$ cat src/rtl/qif_neuron_array.sv
// Time-multiplexed array of quadratic integrate-and-fire neurons sharing one
// update datapath; channels are visited round-robin, one per enabled cycle.
module qif_neuron_array #(
    parameter int unsigned N_CH    = 4,
    parameter int unsigned W       = 8,
    parameter int unsigned FRAC    = 4,
    parameter int          V_PEAK  = 100,
    parameter int          V_RESET = -20,
    parameter int unsigned REFRAC  = 3,
    parameter int unsigned RW      = 4
) (
    input  logic                       clk,
    input  logic                       rst_n,
    input  logic                       ena,
    input  logic                       cur_we,
    input  logic [$clog2(N_CH)-1:0]    cur_addr,
    input  logic [W-1:0]               cur_data,
    input  logic [$clog2(N_CH)-1:0]    v_sel_addr,
    output logic [W-1:0]               v_sel_out,
    output logic [N_CH-1:0]            spike_out,
    output logic                       step_done
);

    localparam int unsigned AW = $clog2(N_CH);
    localparam int unsigned SW = 2 * W + 2;

    localparam logic signed [W-1:0]  VRST = W'(V_RESET);
    localparam logic signed [W-1:0]  VPK  = W'(V_PEAK);
    localparam logic signed [SW-1:0] SMAX = SW'((1 << (W - 1)) - 1);
    localparam logic signed [SW-1:0] SMIN = SW'(-(1 << (W - 1)));
    localparam logic [RW-1:0]        RFR  = RW'(REFRAC);
    localparam logic [AW-1:0]        LAST = AW'(N_CH - 1);

    logic signed [W-1:0] r_v   [N_CH];
    logic signed [W-1:0] r_i   [N_CH];
    logic [RW-1:0]       r_ref [N_CH];
    logic [AW-1:0]       r_ch;
    logic [N_CH-1:0]     r_acc;

    logic signed [SW-1:0] w_vx;
    logic signed [SW-1:0] w_ix;
    logic signed [SW-1:0] w_sq;
    logic signed [SW-1:0] w_sum;
    logic signed [W-1:0]  w_sat;
    logic signed [W-1:0]  w_v_nxt;
    logic [RW-1:0]        w_ref_nxt;
    logic                 w_spike;
    logic [N_CH-1:0]      w_spk_vec;

    // Shared neuron update for the channel currently selected by the scheduler
    always_comb begin
        w_vx      = {{(SW - W){r_v[r_ch][W-1]}}, r_v[r_ch]};
        w_ix      = {{(SW - W){r_i[r_ch][W-1]}}, r_i[r_ch]};
        w_sq      = (w_vx * w_vx) >>> FRAC;
        w_sum     = w_vx + w_sq + w_ix;
        w_sat     = w_sum[W-1:0];
        w_spike   = 1'b0;
        w_v_nxt   = w_sat;
        w_ref_nxt = r_ref[r_ch];
        w_spk_vec = '0;

        if (w_sum > SMAX) begin
            w_sat = SMAX[W-1:0];
        end else if (w_sum < SMIN) begin
            w_sat = SMIN[W-1:0];
        end
        w_v_nxt = w_sat;

        // Refractory channels are clamped at reset and never fire
        if (r_ref[r_ch] != '0) begin
            w_ref_nxt = r_ref[r_ch] - RW'(1);
            w_v_nxt   = VRST;
        end else if (w_sat >= VPK) begin
            w_spike   = 1'b1;
            w_v_nxt   = VRST;
            w_ref_nxt = RFR;
        end

        if (w_spike) begin
            w_spk_vec = N_CH'(1) << r_ch;
        end
    end

    always_ff @(posedge clk or negedge rst_n) begin
        if (!rst_n) begin
            for (int k = 0; k < N_CH; k++) begin
                r_v[k]   <= VRST;
                r_i[k]   <= '0;
                r_ref[k] <= '0;
            end
            r_ch      <= '0;
            r_acc     <= '0;
            spike_out <= '0;
            step_done <= 1'b0;
            v_sel_out <= '0;
        end else begin
            v_sel_out <= r_v[v_sel_addr];
            step_done <= 1'b0;

            // Current writes land after the update read, so a same-cycle write uses old I
            if (cur_we) begin
                r_i[cur_addr] <= cur_data;
            end

            if (ena) begin
                r_ch        <= r_ch + AW'(1);
                r_v[r_ch]   <= w_v_nxt;
                r_ref[r_ch] <= w_ref_nxt;
                if (r_ch == LAST) begin
                    spike_out <= r_acc | w_spk_vec;
                    step_done <= 1'b1;
                    r_acc     <= '0;
                end else begin
                    r_acc <= r_acc | w_spk_vec;
                end
            end
        end
    end

endmodule

$ cat config.mk
export PLATFORM = ihp-sg13g2
export DESIGN_NAME = qif_neuron_array
export DESIGN_NICKNAME = d
export VERILOG_FILES = /design/src/rtl/qif_neuron_array.sv
export SDC_FILE = /design/constraint.sdc
export NUM_CORES = 1
export LEC_CHECK = 0
export BUFFER_PORTS_ARGS = -buffer_cell sg13g2_buf_2
export CORE_ASPECT_RATIO = 0.6
export CORE_MARGIN = 24
export CORE_UTILIZATION = 30
export DETAILED_ROUTE_END_ITERATION = 6
export GPL_TIMING_DRIVEN = 0
export PLACE_DENSITY = 0.43
export SYNTH_ARGS = -nofsm -noshare
export SYNTH_HDL_FRONTEND = slang
export SYNTH_SLANG_ARGS = --single-unit
$ cat constraint.sdc
create_clock -name clk -period 3.8 [get_ports clk]
set_input_delay 0.19 -clock clk [delete_from_list [all_inputs] [get_ports clk]]
set_output_delay 0.19 -clock clk [all_outputs]
set_load 0.02 [all_outputs]
==> run summary, run 1 <==
fin crit period - 4.23 ns
Tot GR Track Use - 7.63%
core area - 49700 sq um
H-tree depth - 4
final routed DRC violation total - 0
Post-Syn Instances - 1062
I/O pin count - 29
tapcell count - 0
RePlAce Congestion - 0.484
most common cell in the synthesized netlist - o21ai_1
Syn-to-layout area delta - 27.0%
outcome - finished with violations
area of all placed cells without fillers - 19600 sq um
synth top area cells - dfrbpq_1 (31%), o21ai_1 (7.6%), mux4_1 (7.4%), mux2_1 (6.0%), nand2_1 (5.1%)
CTS Buf Count - 25
fin cells - 1357
worst-margin pin slew - 0.412 ns
hold path depth - 2
Worst Path Arrival - 4.33 ns
wire per inst - 33.6 microns
Peak Freq - 237 MHz
Synth top cells by count - o21ai_1 (130), nand2_1 (109), dfrbpq_1 (99), a21oi_1 (68), nor2_1 (64)
dpl cells - 1158
die height - 224 microns
Ant. Diodes - 0
largest net degree at the start of global routing - 9
failing checks - setup timing
critical path's slowest cell - mux4_1
Fin. Hold Viols - 0
fin worst setup slack - -0.426 ns
Via Count - 8850
Congestion Overflow GR - 0
clock tree buffer depth - 3
share of layout cells above drive strength 1 - 16.9%
First-pass DRT Iterations - 4
die area - 76200 sq um
CP Data Required Time - 3.91 ns
crit-path max cell delay - 0.26 ns
number of nets still failing antenna checks after routing - 0
Final Max Slew Viols - 0
Syn Area/Cell - 14.5 sq um
Worst Skew - 0.00563 ns
top_reg_cell synth - dfrbpq_1
DR vias/cell - 6.52
area fraction of the dominant cell type after synthesis - 31.4%
worst-case reg-to-reg path depth - 32
# nets final - 1372
initial antenna violation count - 0
DRT Wirelength - 45.6 mm
# setup viols final - 44
CTS tree - built
library cells used by synthesis - 38
Starting Density - 31.0%
FF+latch count, synth - 99
Yosys top cell by area - dfrbpq_1
row cnt - 45
clock sink total - 99
Post-DP Area - 16200 sq um
dpl hpwl - 35.1 mm
Max Cap Viol - 0
initial DRC count - 451
global-route wire length before repair - 67.0 mm
sequential element share of the synthesized area - 31.4%
Worst setup SP type - flop
pre-CTS setup slack - -2.15 ns
kind of critical path - reg2reg
Hold Crit Class - in2reg
max-fanout violation count - 0
die width - 341 microns
clock slew seen by the registers of the worst setup and hold paths - 0.02 ns
Slew headroom - 83.6%
Skew-Pair Late Insertion Delay - 0.24 ns
IO Port Bufs - 26
yosys warns - 1
fin crit share - 111%
Mapped Nets - 1078
crit path max fanout - 8
Mapped Area - 15400 sq um
FILL cells - 3187
RSZ-0062 raised after global routing - yes
CP Capture Type - flop
clock root buffer - buf_16
vias in the first global route - 9269
==> through the flow <==
stage / TNS [ns] / hold slack (ns) / util [%]
6_report: -16.80 / 0.130 / 39.4
5_1_grt: -26.34 / 0.105 / 39.4
4_1_cts: -10.08 / 0.0974 / 38.5
3_5_place_dp: -83.65 / 0.268 / 32.5
3_3_place_gp: -35.99 / 0.269 / 31.5
2_1_floorplan: 0 / 0.255 / -
==> state kept, by name, summed over array words and instances (netlist names) <==
name,count
r_i,32
r_v,32
r_ref,16
v_sel_out,8
r_acc,4
spike_out,4
r_ch,2
step_done,1
==> metal layers <==
metal,vias up,global-route usage (%),routed length (microns)
Metal5,-,0.156,397
Metal1,4481,-,-
Metal4,24,0.110,915
Metal3,208,16.4,26300
Metal2,4137,13.4,18000
==> cell families (layout without fill, tap and decap cells) <==
family | count (synthesis) | after routing | share of synthesized area (%)
and+or+nand+nor | 418 | 418 | 24.7
buffers and inverters | 135 | 430 | 7.39
DFF | 99 | 99 | 31.4
muxes | 81 | 81 | 13.4
xor gates and xnor gates | 57 | 57 | 5.36
AOI/OAI and AO/OA | 272 | 272 | 17.7
==> what timing repair did <==
item	CTS	global route
setup buffers	147	40
hold buffers	0	0
pin swaps	73	44
resized for setup	144	28
gates cloned	0	0
setup endpoints to repair	44	44
==> worst paths after layout <==
check	from	to	slack, ns
max	r_ch[0]	r_v[28]	-0.43
min	ena	r_ch[0]	0.13
max reg2reg	r_ch[0]	r_v[28]	-0.43
min reg2reg	r_acc[3]	r_acc[3]	0.27
max in group asynchronous	rst_n	r_i[28]	2.70
min in group asynchronous	rst_n	v_sel_out[6]	0.50
==> final cells by class <==
type,count,area [sq um],share of cell area [%]
Multi-Input combinational cell,828,9650,49.2
Clock inverter,3,16.3,0.0833
Clock buffer,25,1130,5.79
Timing Repair Buffer,276,2710,13.8
Inverter,41,230,1.18
Buffer,85,1010,5.14
Sequential cell,99,4850,24.8
==> critical path: cells and delay by family (launching register included) <==
family	cells	cell delay, ns
compound gates	5	0.62
buf+inv	14	1.54
flops	1	0.24
simple gates	8	0.68
mux	3	0.63
xor+xnor	2	0.37
==> cells in the final DEF, fill, tap and decap left out, types with 25 or more instances in the layout <==
cell type  Yosys  layout
buf_1         51     212
o21ai_1      130     130
nand2_1      109     105
dfrbpq_1      99      98
buf_2         27      88
nor2_1        64      58
a21oi_1       68      57
mux2_1        51      51
inv_1         40      42
xnor2_1       38      38
buf_16         1      33
mux4_1        30      30
nand3_1       29      29
a21o_1        29      29
buf_8          4      27
nand2b_1      30      27
nor3_1        29      27
buf_4         11      26
a22oi_1       25      25
Power of run 1 is not shown: default switching activity piles up to over one toggle a cycle in this logic, so the estimate is an artifact.
==> run 2, diff against run 1 <==
CORE_UTILIZATION = 50   (was 30)
HOLD_SLACK_MARGIN = 0.15   (was unset)
PLACE_DENSITY = 0.66   (was 0.43)
clock period = 4.2 ns   (was 3.8 ns; I/O delays follow)
==> run 2 against run 1 <==
The flow now finishes without violations. Critical path depth fell by 1. Wire length fell by 8.7%. Maximum frequency increased by 2.4%. Clock skew rose by 0.0014 ns. Sequential share of layout area shrank 0.50 points. Worst hold slack gained 0.14 ns. Die area is 34% lower. Sequential cell count unchanged. Via count increased by 3.4%.
==> run summary, run 2 (synthesis results as in run 1) <==
Fin. Hold Viols - 0 (unchanged)
First-pass DRT Iterations - 5 (+1)
Top cell by count, worst path - buf_16
DR vias/cell - 6.74 (+3.3%)
Post-DP Area - 16200 sq um (unchanged)
die height - 184 microns (-18%)
row cnt - 35 (-22%)
commonest non-fill, non-tap cell in the layout - buf_1
Skew-Pair Late Insertion Delay - 0.29 ns (+0.05 ns)
number of nets still failing antenna checks after routing - 0 (unchanged)
crit-path max cell delay - 0.26 ns (about the same)
CP Data Required Time - 4.35 ns (+0.44 ns)
Tot GR Track Use - 10.1% (+2.4 points)
Hold Crit Class - in2async
RePlAce Congestion - 0.505 (+4.4%)
H-tree depth - 4 (unchanged)
outcome - finished, final reports clean
Finished Core Util - 66.7% (+27 points)
Starting Density - 51.5% (+20 points)
most frequent cells in the layout - buf_1 (205), o21ai_1 (130), nand2_1 (102), dfrbpq_1 (98), buf_2 (74)
share of layout cells above drive strength 1 - 17.3% (+0.34 points)
Worst Path Arrival - 4.28 ns (-0.05 ns)
Hold WS - 0.271 ns (+0.141 ns)
Max Cap Viol - 0 (unchanged)
DRT Wirelength - 41.7 mm (-8.7%)
clock tree buffer depth - 3 (unchanged)
setup_tns - 0 ns (+16.80 ns)
# setup viols final - 0 (-100%)
Largest regs - r_i: 32 flops, r_v: 32 flops, r_ref: 16 flops
CTS tree - built
area of all placed cells without fillers - 20000 sq um (+2.1%)
clock sink total - 99 (unchanged)
tapcell count - 0 (unchanged)
clock slew seen by the registers of the worst setup and hold paths - 0.03 ns (about the same)
Peak Freq - 242 MHz (+2.4%)
worst-margin pin slew - 0.394 ns (-0.0176 ns)
wire per inst - 30.6 microns (-8.9%)
global-route wire length before repair - 60.1 mm (-10%)
Top delay family on crit path - simple AND/OR/NAND/NOR gates
Worst setup SP type - flop
largest net degree at the start of global routing - 9 (unchanged)
CTS Buf Count - 25 (unchanged)
Congestion Overflow GR - 0 (unchanged)
clock root buffer - buf_8
CP Capture Type - flop
max-fanout violation count - 0 (unchanged)
fin crit share - 98.3% (-13 points)
FF/Latch Area - 4850 sq um (unchanged)
fin crit period - 4.13 ns (-0.0995 ns)
vias in the first global route - 9015 (-2.7%)
Ant. Diodes - 0 (unchanged)
dpl hpwl - 30.3 mm (-14%)
IO Port Bufs - 26 (unchanged)
core area - 30000 sq um (-40%)
crit path max fanout - 8 (unchanged)
die area - 50600 sq um (-34%)
RSZ-0062 raised after global routing - yes
critical path's slowest cell - mux4_1
die width - 275 microns (-19%)
Syn-to-layout area delta - 29.6%
# nets final - 1374 (+0.15%)
Worst Skew - 0.00705 ns (+0.00141 ns)
I/O pin count - 29 (unchanged)
initial DRC count - 501 (+11%)
multi-input logic area - 9670 sq um (+0.26%)
Final Max Slew Viols - 0 (unchanged)
final routed DRC violation total - 0 (unchanged)
initial antenna violation count - 0 (unchanged)
Bufs and invs on worst path - 13 (-1)
Slew headroom - 84.3% (+0.70 points)
kind of critical path - reg2reg
Via Count - 9155 (+3.4%)
FILL cells - 1469 (-54%)
## run 2: cell count changes in the layout (fill, tap and decap cells not counted), sizes merged
cell,change
buf,-7
dlygate4sd3,+9
## run 2: area by class of cell
cell class              instances  share of cell area, %
flip-flops and latches         99                   24.3
plain buffers                  84                   6.47
clock inverters                 3                 0.0817
inverters                      41                   1.15
multi-input cells             828                   48.4
repair buffers                279                   15.9
clock buffers                  25                   3.82
## run 2: through the flow
| stage | setup WS (ns) | cells |
|---|---|---|
| after floorplan | 0.697 | 1062 |
| after global placement | -0.238 | 1088 |
| after detailed placement | -1.50 | 1158 |
| after CTS | 0.00231 | 1268 |
| after global routing | -0.110 | 1359 |
| final | 0.0735 | 1359 |
## run 2: per-layer routing
metal   share of wire (%)  vias up  global-route usage [%]  routed length, microns
Metal4                4.5       29                  0.0172                    1870
Metal3                 53      374                    20.7                   22200
Metal1                  -     4473                       -                       -
Metal2                 41     4279                    18.9                   17200
Metal5               0.76        -                   0.222                     318
## run 2: worst reg2reg max path: cells and delay by family, from the launching register on
kind | cells | stage delay, ns
xor+xnor | 3 | 0.39
buf+inv | 13 | 1.25
simple gates | 10 | 1.35
compound gates | 4 | 0.52
flops | 1 | 0.20
mux | 1 | 0.26
## run 2: path summary, 6_finish.rpt
kind	slack (ns)	depth (start not counted)	to	start
setup / recovery	0.07	31	r_ref[1]	r_ch[0]
hold / removal	0.27	2	r_v[25]	rst_n
setup reg to reg	0.07	31	r_ref[1]	r_ch[0]
hold reg to reg	0.27	1	r_acc[3]	r_acc[3]
max in group asynchronous	3.38	4	r_i[0]	rst_n
min in group clk	0.27	1	r_acc[3]	r_acc[3]
## run 2: timing repair
| item | CTS | global route |
|---|---|---|
| gates resized for setup | 75 | 135 |
| pin swaps | 41 | 99 |
| endpoints found under the setup margin | 44 | 44 |
| setup buffers | 73 | 106 |
| hold buffers | 9 | 0 |
| hold endpoints to repair | 33 | 0 |
Power of run 2 is left out for the same reason.
==> run 3, diff against run 2 <==
RECOVER_POWER = 100   (was unset)
==> run 3 against run 2 <==
Critical path depth is 1 higher. Wire length hardly changed. Highest routed layer unchanged. Cell area shrank 0.15%. Register-to-register slack improved by 0.03 ns. Sequential cell count did not move. Clock skew hardly changed. Worst setup slack gained 0.026 ns. Cell count unchanged. Largest cell class unchanged. Via count is 0.14% lower. Clock-buffer cell count did not move.
==> run summary, run 3 (synthesis results as in run 1) <==
Syn-to-layout area delta - 29.4%
Peak Freq - 244 MHz (+0.64%)
global-route wire length before repair - 60.1 mm (unchanged)
dpl hpwl - 30.3 mm (unchanged)
core area - 30000 sq um (unchanged)
kind of critical path - reg2reg
crit path max fanout - 8 (unchanged)
fin crit period - 4.10 ns (-0.0262 ns)
Slew headroom - 84.0% (-0.31 points)
setup_tns - 0 ns (unchanged)
H-tree depth - 4 (unchanged)
vias in the first global route - 9015 (unchanged)
multi-input logic area - 9670 sq um (unchanged)
outcome - finished, final reports clean
fin crit share - 97.6% (-0.62 points)
Congestion Overflow GR - 0 (unchanged)
CP Data Required Time - 4.35 ns (about the same)
Tot GR Track Use - 10.1% (unchanged)
FF/Latch Area - 4850 sq um (unchanged)
initial DRC count - 470 (-6.2%)
flop-to-flop setup slack - 0.1 ns (+0.03 ns)
crit-path max cell delay - 0.23 ns (-0.03 ns)
die area - 50600 sq um (unchanged)
I/O pin count - 29 (unchanged)
# setup viols final - 0 (unchanged)
clock tree buffer depth - 3 (unchanged)
largest net degree at the start of global routing - 9 (unchanged)
RSZ-0062 raised after global routing - yes
IO Port Bufs - 26 (unchanged)
Top delay family on crit path - simple AND/OR/NAND/NOR gates
RePlAce Congestion - 0.505 (unchanged)
Skew-Pair Late Insertion Delay - 0.29 ns (about the same)
initial antenna violation count - 0 (unchanged)
Via Count - 9142 (-0.14%)
First-pass DRT Iterations - 5 (unchanged)
die width - 275 microns (unchanged)
CP Capture Type - flop
tapcell count - 0 (unchanged)
worst-margin pin slew - 0.402 ns (+0.00789 ns)
number of nets still failing antenna checks after routing - 0 (unchanged)
wire per inst - 30.7 microns (about the same)
Fin. Hold Viols - 0 (unchanged)
clock slew seen by the registers of the worst setup and hold paths - 0.03 ns (about the same)
DRT Wirelength - 41.7 mm (about the same)
critical path's slowest cell - or4_1
clock sink total - 99 (unchanged)
Worst Path Arrival - 4.25 ns (-0.03 ns)
commonest non-fill, non-tap cell in the layout - buf_1
Hold Crit Class - reg2reg
Worst Skew - 0.00677 ns (-0.000273 ns)
Final Max Slew Viols - 0 (unchanged)
routed length on Metal4 - 1.76 mm (-5.6%)
row cnt - 35 (unchanged)
Top cell by count, worst path - buf_16
final routed DRC violation total - 0 (unchanged)
clock root buffer - buf_8
WL Metal3 - 22.1 mm (-0.49%)
CTS tree - built
Max Cap Viol - 0 (unchanged)
DR vias/cell - 6.73 (-0.14%)
max-fanout violation count - 0 (unchanged)
Largest regs - r_i: 32 flops, r_v: 32 flops, r_ref: 16 flops
Ant. Diodes - 0 (unchanged)
die height - 184 microns (unchanged)
FILL cells - 1473 (+0.27%)
DRT Metal2 WL - 17.4 mm (+0.75%)
CTS Buf Count - 25 (unchanged)
share of layout cells above drive strength 1 - 16.0% (-1.3 points)
most frequent cells in the layout - buf_1 (222), o21ai_1 (130), nand2_1 (102), dfrbpq_1 (98), buf_2 (57)
Worst setup SP type - flop
Starting Density - 51.5% (unchanged)
# nets final - 1374 (unchanged)
Bufs and invs on worst path - 14 (+1)
## run 3: metrics by stage
stage / setup WS, ns / hold WS, ns / instance area [sq um] / utilization [%] / std cells
floorplan: 0.697 / 0.255 / 15400 / - / 1062
global placement: -0.238 / 0.266 / 15700 / 52.2 / 1088
global route: -0.110 / 0.281 / 20000 / 66.6 / 1359
CTS: 0.00231 / 0.263 / 18000 / 60.1 / 1268
finish: 0.0997 / 0.271 / 20000 / 66.6 / 1359
detailed placement: -1.50 / 0.266 / 16200 / 53.9 / 1158
## run 3: final timing paths
path,start,cells past startpoint,endpoint
max in group asynchronous,rst_n,4,r_i[0]
min reg2reg,r_acc[3],1,r_acc[3]
max reg2reg,r_ch[1],32,r_ref[13]
max,r_ch[1],32,r_ref[13]
min in group asynchronous,rst_n,2,r_v[25]
min,r_acc[3],1,r_acc[3]
## run 3: cell type report
type | instances | area share (%)
inverters | 41 | 1.15
multi-input cells | 828 | 48.4
plain buffers | 84 | 6.48
clock buffers | 25 | 3.83
flip-flops and latches | 99 | 24.3
clock inverters | 3 | 0.0818
repair buffers | 279 | 15.7
## run 3: timing repair
item	in CTS	in global routing
hold endpoints to repair	33	0
cloned	0	0
hold buffers	9	0
setup buffers	73	106
endpoints found under the setup margin	44	44
pin swaps	41	99
gates resized for setup	75	135
## run 3: per-layer routing
layer / share of wire (%) / GRT usage [%] / vias up
Metal1: - / - / 4479
Metal2: 42 / 18.9 / 4275
Metal3: 53 / 20.7 / 355
Metal4: 4.2 / 0.0172 / 33
Metal5: 1.0 / 0.222 / -
Power of run 3 is left out for the same reason.
